--- config.mk ---
export PLATFORM = ihp-sg13g2
export DESIGN_NAME = main_memory_responder
export DESIGN_NICKNAME = d
export VERILOG_FILES = /design/src/rtl/mem_if_pkg.sv /design/src/rtl/mem_array.sv /design/src/rtl/main_memory_responder.sv
export SDC_FILE = /design/constraint.sdc
export NUM_CORES = 1
export LEC_CHECK = 0
export BUFFER_PORTS_ARGS = -buffer_cell sg13g2_buf_2
export CAP_MARGIN = 20
export CORE_MARGIN = 30
export CORE_UTILIZATION = 45
export DETAILED_ROUTE_END_ITERATION = 8
export GPL_TIMING_DRIVEN = 0
export RECOVER_POWER = 100
export SLEW_MARGIN = 20
export SYNTH_ARGS = -nofsm -noshare
export SYNTH_HDL_FRONTEND = slang
export SYNTH_SLANG_ARGS = --single-unit
export TNS_END_PERCENT = 100
--- constraint.sdc ---
create_clock -name clock_i -period 2.2 [get_ports clock_i]
set_clock_uncertainty 0.2 [all_clocks]
set_input_delay 0.11 -clock clock_i [delete_from_list [all_inputs] [get_ports clock_i]]
set_output_delay 0.11 -clock clock_i [all_outputs]
set_load 0.01 [all_outputs]
--- src/rtl/mem_if_pkg.sv ---
`default_nettype none
// ============================================================================
//  Module      : mem_if_pkg
//  Description : Shared definitions for the cache <-> main-memory interface.
//                Imported by both the cache controller and the memory
//                responder so that both ends agree on widths and states.
//  Contents    : ADDR_W, DATA_W, LATENCY_MAX, mem_state_t, mem_word_t
//  Revision    : 1.0 - initial release
// ============================================================================
package mem_if_pkg;

  localparam int ADDR_W      = 5;   // block address = {tag[3:0], index}
  localparam int DATA_W      = 4;   // one block is one data word
  localparam int LATENCY_MAX = 15;  // largest access latency the counter holds

  typedef enum logic [1:0] {
    IDLE = 2'd0,
    WAIT = 2'd1,
    RESP = 2'd2
  } mem_state_t;

  typedef logic [3:0] mem_word_t;

endpackage : mem_if_pkg
`default_nettype wire

--- src/rtl/mem_array.sv ---
`default_nettype none
// ============================================================================
//  Module      : mem_array
//  Description : (2**ADDR_W) x DATA_W backing store. Asynchronous reset
//                preloads every word with the low bits of its own address.
//                One synchronous write port and one registered read port
//                sharing a single address.
//  Ports       : clock_i    in   system clock, rising edge
//                reset_n_i  in   asynchronous active-low reset
//                we_i       in   write enable
//                re_i       in   read enable (loads the read register)
//                addr_i     in   word address
//                wdata_i    in   write data
//                rdata_o    out  registered read data, holds between reads
//  Revision    : 1.0 - initial release
// ============================================================================
module mem_array
  import mem_if_pkg::*;
#(
  parameter int ADDR_W = mem_if_pkg::ADDR_W,
  parameter int DATA_W = mem_if_pkg::DATA_W
) (
  input  logic              clock_i,
  input  logic              reset_n_i,
  input  logic              we_i,
  input  logic              re_i,
  input  logic [ADDR_W-1:0] addr_i,
  input  logic [DATA_W-1:0] wdata_i,
  output logic [DATA_W-1:0] rdata_o
);

  localparam int DEPTH = 1 << ADDR_W;

  logic [DATA_W-1:0] mem_q [DEPTH];
  logic [DATA_W-1:0] rdata_q;

  // Reset restores the preload pattern, so a write that was still in
  // flight when reset hit can never survive.
  always_ff @(posedge clock_i or negedge reset_n_i) begin
    if (!reset_n_i) begin
      for (int a = 0; a < DEPTH; a++) begin
        mem_q[a] <= DATA_W'(a);
      end
      rdata_q <= '0;
    end else begin
      if (we_i) begin
        mem_q[addr_i] <= wdata_i;
      end
      if (re_i) begin
        rdata_q <= mem_q[addr_i];
      end
    end
  end

  assign rdata_o = rdata_q;

endmodule : mem_array
`default_nettype wire

--- src/rtl/main_memory_responder.sv ---
`default_nettype none
// ============================================================================
//  Module      : main_memory_responder
//  Description : Main-memory side of the cache <-> memory interface. Serves
//                line-fill reads and dirty write-backs with a fixed access
//                latency followed by a one-cycle ack. Requests are sampled
//                only in IDLE; a write wins over a simultaneous read.
//  Options     : MEM_STATS_EN - adds rd_count_o / wr_count_o ack counters.
//  Parameters  : ADDR_W (5), DATA_W (4), LATENCY (3, legal 1..15)
//  Ports       : clock_i     in   system clock, rising edge
//                reset_n_i   in   asynchronous active-low reset
//                rd_req_i    in   line-fill request, held until ack
//                wr_req_i    in   write-back request, held until ack
//                addr_i      in   block address {tag[3:0], index}
//                wdata_i     in   write-back data
//                rdata_o     out  read data, valid in a read ack cycle
//                ack_o       out  one-cycle completion pulse
//                busy_o      out  request captured and not yet acked
//                rd_count_o  out  read acks issued, wraps (MEM_STATS_EN)
//                wr_count_o  out  write acks issued, wraps (MEM_STATS_EN)
//  Revision    : 1.0 - initial release
// ============================================================================
module main_memory_responder
  import mem_if_pkg::*;
#(
  parameter int ADDR_W  = mem_if_pkg::ADDR_W,
  parameter int DATA_W  = mem_if_pkg::DATA_W,
  parameter int LATENCY = 3
) (
  input  logic              clock_i,
  input  logic              reset_n_i,
  input  logic              rd_req_i,
  input  logic              wr_req_i,
  input  logic [ADDR_W-1:0] addr_i,
  input  logic [DATA_W-1:0] wdata_i,
  output logic [DATA_W-1:0] rdata_o,
  output logic              ack_o,
  output logic              busy_o
`ifdef MEM_STATS_EN
  ,
  output logic [7:0]        rd_count_o,
  output logic [7:0]        wr_count_o
`endif
);

  localparam int CNT_W = 4;  // holds LATENCY_MAX

  mem_state_t        state_q, state_d;
  logic [CNT_W-1:0]  cnt_q, cnt_d;
  logic              op_wr_q, op_wr_d;
  logic [ADDR_W-1:0] addr_q, addr_d;
  logic [DATA_W-1:0] wdata_q, wdata_d;
  logic              ack_q, ack_d;
  logic              busy_q, busy_d;
  logic              w_mem_we;
  logic              w_mem_re;

  always_comb begin
    state_d  = state_q;
    cnt_d    = cnt_q;
    op_wr_d  = op_wr_q;
    addr_d   = addr_q;
    wdata_d  = wdata_q;
    ack_d    = 1'b0;
    busy_d   = busy_q;
    w_mem_we = 1'b0;
    w_mem_re = 1'b0;
    case (state_q)
      IDLE: begin
        if (wr_req_i || rd_req_i) begin
          // Write-back precedes fill; a concurrent read stays asserted by
          // the requester and is picked up on a later IDLE cycle.
          op_wr_d = wr_req_i;
          addr_d  = addr_i;
          wdata_d = wdata_i;
          // WAIT spans LATENCY+1 edges including the terminal one, which
          // puts ack LATENCY+1 edges after the capture edge.
          cnt_d   = CNT_W'(LATENCY);
          busy_d  = 1'b1;
          state_d = WAIT;
        end
      end
      WAIT: begin
        if (cnt_q == '0) begin
          w_mem_we = op_wr_q;
          w_mem_re = !op_wr_q;
          ack_d    = 1'b1;
          busy_d   = 1'b0;
          state_d  = RESP;
        end else begin
          cnt_d = cnt_q - CNT_W'(1);
        end
      end
      RESP: begin
        state_d = IDLE;
      end
      default: begin
        state_d = IDLE;
      end
    endcase
  end

  always_ff @(posedge clock_i or negedge reset_n_i) begin
    if (!reset_n_i) begin
      state_q <= IDLE;
      cnt_q   <= '0;
      op_wr_q <= 1'b0;
      addr_q  <= '0;
      wdata_q <= '0;
      ack_q   <= 1'b0;
      busy_q  <= 1'b0;
    end else begin
      state_q <= state_d;
      cnt_q   <= cnt_d;
      op_wr_q <= op_wr_d;
      addr_q  <= addr_d;
      wdata_q <= wdata_d;
      ack_q   <= ack_d;
      busy_q  <= busy_d;
    end
  end

  mem_array #(
    .ADDR_W (ADDR_W),
    .DATA_W (DATA_W)
  ) u_mem_array (
    .clock_i   (clock_i),
    .reset_n_i (reset_n_i),
    .we_i      (w_mem_we),
    .re_i      (w_mem_re),
    .addr_i    (addr_q),
    .wdata_i   (wdata_q),
    .rdata_o   (rdata_o)
  );

  assign ack_o  = ack_q;
  assign busy_o = busy_q;

`ifdef MEM_STATS_EN
  logic [7:0] rd_count_q;
  logic [7:0] wr_count_q;

  // The array enables fire on the same edge that raises ack, so the
  // counters step in the ack cycle itself.
  always_ff @(posedge clock_i or negedge reset_n_i) begin
    if (!reset_n_i) begin
      rd_count_q <= '0;
      wr_count_q <= '0;
    end else begin
      if (w_mem_re) begin
        rd_count_q <= rd_count_q + 8'd1;
      end
      if (w_mem_we) begin
        wr_count_q <= wr_count_q + 8'd1;
      end
    end
  end

  assign rd_count_o = rd_count_q;
  assign wr_count_o = wr_count_q;
`endif

endmodule : main_memory_responder
`default_nettype wire
==> flow_summary.yaml, run 1 <==
outcome:
  status: "complete, but fails checks"
  violated_checks: "fanout limit"
yosys:
  synth.lib_cells_used.distinct: 30
  syn-instance-count: 687
  seq_area_frac_synth_pct: 55.85
  most_area_consuming_cells_after_synthesis: "sg13g2_dfrbpq_1, sg13g2_mux2_1, sg13g2_o21ai_1"
  synthesis.area_per_instance_um2: 19.15
  synth_nets: 700
  yosysTopAreaCell: "sg13g2_dfrbpq_1"
  synthesized_area_um2: 13160
  yosysWarningCount: 1
  ys_dominant_reg_cell: "sg13g2_dfrbpq_1"
  post-synth-top-area-fraction_pct: 55.85
  ys_seq_elements: 150
placed_design:
  dpl_worst_slack_ns: -0.01206
  dpl-instance-area_um2: 13760
  portBuffers: 18
  place.detailed.hpwl_mm: 23.04
  place.gp.congestion: 0.5375
global_routing:
  first_global_vias: 5972
  maximum_number_of_pins_on_one_net_before_global_route_repair: 17
  grt_antenna_before_repair: 0
  grt_first_pass_wirelength_mm: 45.39
  globalRouteTotalUtil_pct: 7.578
  grt_overflow: 0
setup_path:
  endpoint_kind_of_the_worst_setup_timing_path: "flop"
  worst-setup-path-type: "reg2reg"
  critPathBufInv: 5
  timing.critical_path.from_type: "flop"
  crit_path_max_incr_delay_ns: 0.32
  worst_ep_required_time_ns: 2.26
  critical_path.most_common_cell: "sg13g2_buf_1"
  crit_path_cell_trace: "buf_2 > buf_4 > buf_1 > buf_1 > buf_1 > mux4_1 > a22oi_1 > and2_1 > a22oi_1"
  critical-path-top-delay-family: "buffers and inverters"
  worst-path-max-fanout: 8
  cp.arrival_ns: 2.20
  cp_max_delay_cell: "sg13g2_mux4_1"
pwr:
  power.internal_uw: 8237
  static_leak_uw: 0.9454
  ir_drop_v: 0.008033
  power_frac_comb_pct: 26.3
  cellPowerDensity_nw_per_um2: 728.6
  power.share.switching_pct: 26.56
  net-switching-power_uw: 2980
  power.sequential.fraction_pct: 45.9
  p_clk_share_pct: 27.8
clock_network:
  cts_max_level: 5
  cts_tree: "done"
  cts_buffer_depth: 3
  sink_count: 150
  cts_root_buffer: "sg13g2_buf_8"
  cts-buffers-inserted: 49
  clk_pin_slew_ns: 0.03
  worst_skew_pair.late_latency_ns: 0.37
floorplanning:
  die_h_um: 231.0
  die_footprint_um2: 53360
  floorplan.core_area_um2: 28990
  floorplan.io_pins: 19
  floorplan.initialDensity_pct: 45.40
  tap-cell-count: 0
  fp-row-count: 45
  floorplan.die.width_um: 231.0
timing:
  max_freq_mhz: 466.2
  setup_ws_ns: 0.05514
  fin_setup_tns_ns: 0
  report.final.hold_viol_count: 0
  layout_min_cycle_time_ns: 2.145
  worst_slew_margin_rel_pct: 69.81
  grt_setup_unrepaired: "no"
  finalMaxSlewViolations: 0
  setup_violations: 0
  fanout_violations: 1
  worst-slew-pin-transition_ns: 0.7570
  worst_hold_margin_ns: 0.07899
  timing.final.crit_share_pct: 97.49
cells_and_area:
  final_cell_mix: "sg13g2_dfrbpq_1, sg13g2_buf_1, sg13g2_nand2_1"
  area_growth_pct: 17.02
  mostFrequentLayoutCell: "sg13g2_dfrbpq_1"
  stdcell_area_um2: 15400
  layout-drive-gt1-share_pct: 9.797
  antennaDiodeCount: 0
  nNetsFinal: 842
flow_run:
  timing.max_cap.violations: 0
routing:
  dr.pass1.iters: 4
  drt-total-wl_mm: 30.53
  dr.first_iter.drc_count: 389
  drt-vias-per-instance: 7.036
  antenna_left: 0
  vias: 5889
  remaining_drc_errors: 0
  route.detailed.wl_per_inst_um: 36.48
hold_path:
  min-delay-path-class: "in2reg"
## state kept, by name, indices dropped and copies added, names as in the netlist
register / count
cnt_q: 4
op_wr_q: 1
state_q: 2
addr_q: 5
u_mem_array.mem_q: 128
wdata_q: 4
ack_o: 1
u_mem_array.rdata_o: 4
busy_o: 1
## layer usage
| layer | share of wire [%] | routed length (µm) | vias to the layer above | GRT usage, % |
|---|---|---|---|---|
| Metal5 | 0.50 | 153 | - | 0 |
| Metal4 | 5.8 | 1762 | 23 | 0.5242 |
| Metal3 | 45 | 13890 | 232 | 12.56 |
| Metal2 | 48 | 14730 | 2831 | 17.81 |
| Metal1 | - | - | 2803 | - |
## worst min-delay path: stages
cell and delay (ns):
sg13g2_dlygate4sd3_1 0.36, sg13g2_buf_2 0.07, sg13g2_nand2_1 0.03, sg13g2_o21ai_1 0.04
## what timing repair did
action                                  in CTS  in global routing
hold endpoints to repair                    12                  0
resized for setup                            1                  2
endpoints found under the setup margin       2                 10
setup buffers                                0                  0
gates cloned                                 0                  0
hold buffers                                12                  0
## area by class of cell
type                            instances  area, µm²
Buffer                                 62      484.4
Clock buffer                           49       1504
Clock inverter                         10      54.43
Fill cell                            1584      13590
Inverter                               41      223.2
Multi-Input combinational cell        434       4986
Sequential cell                       150       7348
Timing Repair Buffer                   91      796.5
## Yosys cell counts, drive strengths merged (7+ instances only)
cell and count:
dfrbpq 150, o21ai 94, nand2 100, nand3 8, nor3 7, a22oi 7
nand4 22, a21oi 21, and2 8, buf 62, mux4 18, nor2 30
mux2 63, inv 41, nand2b 26
## final timing paths
kind                                                        from                                  to  slack (ns)  cells after the start
worst max-delay path                       addr_q[0]$_DFFE_PN0P_  u_mem_array.rdata_o[1]$_DFFE_PN0P_        0.06                      9
worst min-delay path                                   addr_i[2]               addr_q[2]$_DFFE_PN0P_        0.08                      4
worst max register to register             addr_q[0]$_DFFE_PN0P_  u_mem_array.rdata_o[1]$_DFFE_PN0P_        0.06                      9
worst min register to register  u_mem_array.mem_q[1]$_DFFE_PN1P_    u_mem_array.mem_q[1]$_DFFE_PN1P_        0.08                      2
max in group asynchronous                              reset_n_i   u_mem_array.mem_q[34]$_DFFE_PN1P_        0.96                      6
min in group asynchronous                              reset_n_i   u_mem_array.mem_q[66]$_DFFE_PN1P_        0.09                      3
## stage by stage
stage / util (%) / power, µW / instances
global placement: 45.96 / 7826 / 705
floorplan: - / 6933 / 687
global route: 53.12 / 11630 / 837
detailed placement: 47.49 / 8091 / 766
CTS: 53.55 / 11230 / 837
finish: 53.12 / 11220 / 837
## power by group through the flow
stage | Clock, µW | Combinational (µW) | Sequential (µW)
6_report | 3120 | 2950 | 5140
5_1_grt | 3280 | 3150 | 5200
4_1_cts | 3130 | 2950 | 5150
3_5_place_dp | 0 | 2920 | 5170
3_3_place_gp | 0 | 2670 | 5160
2_1_floorplan | 0 | 1850 | 5080
## cells by family after synthesis
group	count (synthesis)	share of synthesized area (%)
compound gates	130	9.361
flops	150	55.85
buf+inv	103	6.012
mux	81	13.90
simple gates	223	14.88
No activity file was read; power rests on OpenSTA's default activity.
==> run 2: changes to the inputs <==
--- a/config.mk
+++ b/config.mk
@@ -7,10 +7,13 @@
 export LEC_CHECK = 0
 export BUFFER_PORTS_ARGS = -buffer_cell sg13g2_buf_2
 export CAP_MARGIN = 20
+export CELL_PAD_IN_SITES_DETAIL_PLACEMENT = 1
+export CELL_PAD_IN_SITES_GLOBAL_PLACEMENT = 1
 export CORE_MARGIN = 30
 export CORE_UTILIZATION = 45
 export DETAILED_ROUTE_END_ITERATION = 8
 export GPL_TIMING_DRIVEN = 0
+export PLACE_DENSITY_LB_ADDON = 0.1
 export RECOVER_POWER = 100
 export SLEW_MARGIN = 20
 export SYNTH_ARGS = -nofsm -noshare
==> run 2 against run 1 <==
- the flow still finishes with violations (fanout limit)
- clock power about the same
- count of clock-buffer cells in the layout unchanged
- global-route usage increased by 0.84 points
- register-to-register slack improved by 0.02 ns
- sequential cell count unchanged
- total power increased by 1.0%
- hold slack got worse by 0.0040 ns
- sequential power about the same
- design area increased by 0.31%
- fmax increased by 0.87%
- combinational power increased by 3%
- setup slack improved by 0.018 ns
- largest power group unchanged
- highest routed layer unchanged
==> flow_summary.yaml, run 2 (synthesis gave the netlist of run 1 again) <==
outcome:
  status: "complete, but fails checks"
  violated_checks: "fanout limit"
clock_network:
  cts.repair_timing.setup_buffer_count: 0
  sink_count: 150
  cts_max_level: 5
  cts_root_buffer: "sg13g2_buf_8"
  cts_tree: "done"
  cts-buffers-inserted: 49
  worst_skew_pair.late_latency_ns: 0.38
  clk_pin_slew_ns: 0.03
  cts_buffer_depth: 3
timing:
  layout_min_cycle_time_ns: 2.126
  setup_violations: 0
  worst-slew-pin-transition_ns: 0.4716
  report.final.hold_viol_count: 0
  max_freq_mhz: 470.3
  setup_ws_ns: 0.07357
  fanout_violations: 1
  worst_hold_margin_ns: 0.07496
  grt_setup_unrepaired: "no"
  finalMaxSlewViolations: 0
  worst_slew_margin_rel_pct: 81.19
  timing.final.crit_share_pct: 96.66
global_routing:
  globalRouteTotalUtil_pct: 8.421
  maximum_number_of_pins_on_one_net_before_global_route_repair: 17
  grt_antenna_before_repair: 0
  first_global_vias: 6272
  grt_first_pass_wirelength_mm: 49.82
  grt_overflow: 0
placed_design:
  place.gp.congestion: 0.4847
  dpl_worst_slack_ns: -0.1120
  portBuffers: 18
  place_inst: 766
  place.detailed.hpwl_mm: 25.48
  dpl-instance-area_um2: 13760
flow_run:
  timing.max_cap.violations: 0
routing:
  route.detailed.wl_per_inst_um: 40.19
  wl_metal3_mm: 15.44
  wl_metal2_mm: 16.58
  remaining_drc_errors: 0
  drt-vias-per-instance: 6.969
  antenna_left: 0
  drt-total-wl_mm: 33.64
  vias: 5833
  dr.first_iter.drc_count: 331
  route.metal4.wl_mm: 1.549
  dr.pass1.iters: 4
hold_path:
  min_path_cells: 4
  min_to: "wdata_q[1]$_DFFE_PN0P_"
  min-delay-path-class: "in2reg"
  hp-start: "wdata_i[1]"
setup_path:
  regToRegEndpoint: "u_mem_array.rdata_o[2]$_DFFE_PN0P_"
  crit_path_max_incr_delay_ns: 0.33
  setup_slack_on_the_worst_flop_to_flop_path_ns: 0.07
  crit_cells: 9
  critical_path.most_common_cell: "sg13g2_buf_2"
  worst-setup-path-type: "reg2reg"
  critPathBufInv: 5
  critical-path-top-delay-family: "buffers and inverters"
  timing.critical_path.from_type: "flop"
  crit-reg2reg-launch: "addr_q[0]$_DFFE_PN0P_"
  cp_max_delay_cell: "sg13g2_buf_1"
  endpoint_kind_of_the_worst_setup_timing_path: "flop"
  rr_worst_depth: 9
  crit_path_cell_trace: "buf_2 > buf_2 > buf_1 > buf_2 > buf_1 > o21ai_1 > a221oi_1 > a221oi_1 > a22oi_1"
  cp.arrival_ns: 2.18
  worst_ep_required_time_ns: 2.25
  worst-path-max-fanout: 8
cells_and_area:
  layout-drive-gt1-share_pct: 10.39
  area_growth_pct: 17.37
  layout_top_registers: "u_mem_array.mem_q: 128 flops, addr_q: 5 flops"
  mostFrequentLayoutCell: "sg13g2_dfrbpq_1"
  stdcell_area_um2: 15440
  number_of_flip_flops_in_the_largest_register: 128
  top_register: "u_mem_array.mem_q"
  final_cell_mix: "sg13g2_dfrbpq_1, sg13g2_buf_1, sg13g2_nand2_1"
  antennaDiodeCount: 0
  nNetsFinal: 842
  stdcell_count: 837
pwr:
  ir_drop_v: 0.008032
  static_leak_uw: 0.8810
  cellPowerDensity_nw_per_um2: 733.7
  report.power.total_uw: 11330
floorplanning:
  die_h_um: 231.0
  die_footprint_um2: 53360
  fp-row-count: 45
  tap-cell-count: 0
  floorplan.initialDensity_pct: 45.40
  floorplan.die.width_um: 231.0
  floorplan.io_pins: 19
  floorplan.core_area_um2: 28990
[run 2: cell count changes in the layout (fill, tap and decap cells not counted)]
cell	previous run	this run
sg13g2_nor2b_1	3	4
sg13g2_nor2b_2	1	0
sg13g2_buf_1	116	112
sg13g2_nor2_1	25	24
sg13g2_nor2_2	5	6
sg13g2_nor4_2	2	3
sg13g2_buf_8	33	35
sg13g2_buf_2	22	24
sg13g2_nor4_1	4	3
[run 2: worst max-delay path by stage]
stage | start | to | slack, ns
after detailed placement | addr_q[0]$_DFFE_PN0P_ | u_mem_array.rdata_o[1]$_DFFE_PN0P_ | -0.11
after global placement | reset_n_i | u_mem_array.mem_q[65]$_DFFE_PN1P_ | -0.19
after floorplan | state_q[0]$_DFFE_PN0P_ | u_mem_array.mem_q[121]$_DFFE_PN0P_ | 0.79
after CTS | addr_q[0]$_DFFE_PN0P_ | u_mem_array.rdata_o[2]$_DFFE_PN0P_ | 0.04
final | addr_q[0]$_DFFE_PN0P_ | u_mem_array.rdata_o[2]$_DFFE_PN0P_ | 0.07
after global routing | state_q[0]$_DFFE_PN0P_ | u_mem_array.mem_q[116]$_DFFE_PN0P_ | 0.009
[run 2: power by group]
group,total [µW],switching (µW),internal [µW]
Sequential,5140,277,4860
Clock,3150,981,2170
Combinational,3040,1830,1210
[run 2: stage by stage]
step / utilization [%] / setup TNS, ns
2_1_floorplan: - / 0
3_3_place_gp: 45.96 / -21.13
3_5_place_dp: 47.49 / -0.2465
4_1_cts: 53.56 / 0
5_1_grt: 53.28 / 0
6_report: 53.28 / 0
[run 2: worst reg2reg max path, stage by stage (launching register included)]
cell and delay [ns]:
sg13g2_dfrbpq_1 0.17, sg13g2_buf_2 0.15, sg13g2_buf_2 0.16, sg13g2_buf_1 0.33, sg13g2_buf_2 0.21, sg13g2_buf_1 0.25, sg13g2_o21ai_1 0.14, sg13g2_a221oi_1 0.23
sg13g2_a221oi_1 0.09, sg13g2_a22oi_1 0.09
[run 2: per-layer routing]
metal   up-vias  global-route usage (%)  part of all wire (%)
Metal4        2                  0.3548                   4.6
Metal2     2883                   20.12                    49
Metal3      148                   13.89                    46
Metal1     2800                       -                     -
Metal5        -                       0                  0.20
[run 2: layout make-up]
cell class | instances | area [µm²]
flip-flops and latches | 150 | 7348
clock buffers | 49 | 1504
clock inverters | 10 | 54.43
repair buffers | 91 | 798.3
inverters | 41 | 223.2
plain buffers | 62 | 518.9
fillers | 1794 | 13540
multi-input cells | 434 | 4997
[run 2: repair_timing]
action | CTS | global route
endpoints found under the setup margin | 4 | 10
hold endpoints to repair | 12 | 0
gates resized for setup | 3 | 1
hold buffers | 12 | 0
==> run 3: changes to the inputs <==
--- a/config.mk
+++ b/config.mk
@@ -7,8 +7,8 @@
 export LEC_CHECK = 0
 export BUFFER_PORTS_ARGS = -buffer_cell sg13g2_buf_2
 export CAP_MARGIN = 20
-export CELL_PAD_IN_SITES_DETAIL_PLACEMENT = 1
-export CELL_PAD_IN_SITES_GLOBAL_PLACEMENT = 1
+export CELL_PAD_IN_SITES_DETAIL_PLACEMENT = 2
+export CELL_PAD_IN_SITES_GLOBAL_PLACEMENT = 2
 export CORE_MARGIN = 30
 export CORE_UTILIZATION = 45
 export DETAILED_ROUTE_END_ITERATION = 8
==> run 3 against run 2 <==
- the run still ends with fanout limit unresolved
- sequential cell count did not move
- non-clock buffer count rose by 4
- largest cell class unchanged
- sequential share of layout area fell by 0.28 points
- combinational power rose by 2%
==> flow_summary.yaml, run 3 (synthesis gave the netlist of run 1 again) <==
global_routing:
  grt_antenna_before_repair: 0
  globalRouteTotalUtil_pct: 8.809
  grt_overflow: 0
  maximum_number_of_pins_on_one_net_before_global_route_repair: 17
  first_global_vias: 6408
  grt_first_pass_wirelength_mm: 52.37
cells_and_area:
  nNetsFinal: 846
  antennaDiodeCount: 0
  number_of_flip_flops_in_the_largest_register: 128
  top_register: "u_mem_array.mem_q"
  area_growth_pct: 18.08
  stdcell_area_um2: 15540
  mostFrequentLayoutCell: "sg13g2_dfrbpq_1"
  layout-drive-gt1-share_pct: 11.18
  layout_top_registers: "u_mem_array.mem_q: 128 flops, addr_q: 5 flops"
  final_cell_mix: "sg13g2_dfrbpq_1, sg13g2_buf_1, sg13g2_nand2_1"
routing:
  antenna_left: 0
  wl_metal2_mm: 18.40
  dr.first_iter.drc_count: 435
  vias: 5826
  drt-total-wl_mm: 35.57
  wl_metal3_mm: 16.13
  dr.pass1.iters: 4
  route.detailed.wl_per_inst_um: 42.29
  route.metal4.wl_mm: 1.045
  drt-vias-per-instance: 6.927
  remaining_drc_errors: 0
setup_path:
  worst_ep_required_time_ns: 2.26
  crit_path_max_incr_delay_ns: 0.27
  critPathBufInv: 5
  cp_max_delay_cell: "sg13g2_buf_2"
  endpoint_kind_of_the_worst_setup_timing_path: "flop"
  timing.critical_path.from_type: "flop"
  critical_path.most_common_cell: "sg13g2_buf_1"
  cp.arrival_ns: 2.24
  crit_path_cell_trace: "buf_2 > buf_1 > buf_2 > buf_1 > buf_1 > o21ai_1 > a221oi_1 > a221oi_1 > a22oi_1"
  worst-path-max-fanout: 8
  worst-setup-path-type: "reg2reg"
  critical-path-top-delay-family: "buffers and inverters"
placed_design:
  portBuffers: 18
  dpl-instance-area_um2: 13760
  place.gp.congestion: 0.4870
  place.detailed.hpwl_mm: 26.56
clock_network:
  cts_root_buffer: "sg13g2_buf_8"
  cts-buffers-inserted: 49
  cts_tree: "done"
  worst_skew_pair.late_latency_ns: 0.39
  cts.repair_timing.setup_buffer_count: 0
  clk_pin_slew_ns: 0.03
  sink_count: 150
  cts_max_level: 5
  cts_buffer_depth: 3
timing:
  fanout_violations: 1
  worst-slew-pin-transition_ns: 0.4896
  report.final.hold_viol_count: 0
  timing.final.crit_share_pct: 98.92
  setup_violations: 0
  max_freq_mhz: 459.5
  worst_slew_margin_rel_pct: 80.47
  finalMaxSlewViolations: 0
  layout_min_cycle_time_ns: 2.176
pwr:
  cellPowerDensity_nw_per_um2: 734.7
  report.power.total_uw: 11410
  static_leak_uw: 0.9313
  ir_drop_v: 0.009490
floorplanning:
  floorplan.core_area_um2: 28990
  floorplan.initialDensity_pct: 45.40
  floorplan.die.width_um: 231.0
  die_footprint_um2: 53360
  floorplan.io_pins: 19
  tap-cell-count: 0
  fp-row-count: 45
  die_h_um: 231.0
outcome:
  status: "complete, but fails checks"
  violated_checks: "fanout limit"
hold_path:
  min-delay-path-class: "reg2reg"
flow_run:
  timing.max_cap.violations: 0
-- run 3: changes by cell type in the layout (fill, tap and decap cells not counted), sizes merged --
cell	delta
buf	-1
dlygate4sd3	+5
-- run 3: metal layers --
metal | global-route usage, % | up-vias | share of wire [%]
Metal5 | 0 | - | 0
Metal4 | 0.1290 | 0 | 2.9
Metal3 | 14.66 | 111 | 45
Metal2 | 21.11 | 2904 | 52
Metal1 | - | 2811 | -
-- run 3: final cells by class --
cell class,instances,area (µm²)
multi-input combinational,434,5008
clock inverter,10,54.43
inverter,41,223.2
timing repair buffer,95,878.2
fill,1688,13450
sequential,150,7348
buffer,62,520.7
clock buffer,49,1504
-- run 3: worst paths after layout --
path,to,cells past startpoint,startpoint,slack [ns]
min in group asynchronous,u_mem_array.mem_q[30]$_DFFE_PN0P_,3,reset_n_i,0.18
max,u_mem_array.rdata_o[2]$_DFFE_PN0P_,9,addr_q[0]$_DFFE_PN0P_,0.02
max reg2reg,u_mem_array.rdata_o[2]$_DFFE_PN0P_,9,addr_q[0]$_DFFE_PN0P_,0.02
max in group asynchronous,busy_o$_DFFE_PN0P_,5,reset_n_i,1.06
min reg2reg,u_mem_array.mem_q[19]$_DFFE_PN1P_,2,u_mem_array.mem_q[19]$_DFFE_PN1P_,0.08
min,u_mem_array.mem_q[19]$_DFFE_PN1P_,2,u_mem_array.mem_q[19]$_DFFE_PN1P_,0.08
-- run 3: worst register-to-register path: stages (launching register included) --
cell and delay [ns]:
sg13g2_dfrbpq_1 0.17, sg13g2_buf_2 0.14, sg13g2_buf_1 0.20, sg13g2_buf_2 0.27, sg13g2_buf_1 0.20, sg13g2_buf_1 0.27, sg13g2_o21ai_1 0.17, sg13g2_a221oi_1 0.27
sg13g2_a221oi_1 0.10, sg13g2_a22oi_1 0.09
-- run 3: stage by stage --
stage | hold WS (ns) | util [%] | TNS, ns | instances | worst slack, ns
floorplan | 0.005567 | - | 0 | 687 | 0.7943
global placement | 0.07158 | 45.96 | -21.37 | 705 | -0.1987
detailed placement | 0.07668 | 47.46 | -0.3775 | 765 | -0.1410
CTS | 0.06324 | 53.54 | 0 | 836 | 0.04760
global route | 0.09501 | 53.60 | -0.2334 | 841 | -0.07228
finish | 0.08225 | 53.60 | 0 | 841 | 0.02380
-- run 3: timing repair --
action                     in CTS  in global routing
hold buffers                   12                  5
resized for setup               4                  4
hold endpoints to repair       11                  5
gates cloned                    0                  0
setup endpoints to repair       8                 24
-- run 3: where the power goes --
part / switching (µW) / internal, µW / total [µW]
registers: 293 / 4860 / 5160
logic: 1880 / 1220 / 3100
clock network: 984 / 2170 / 3160
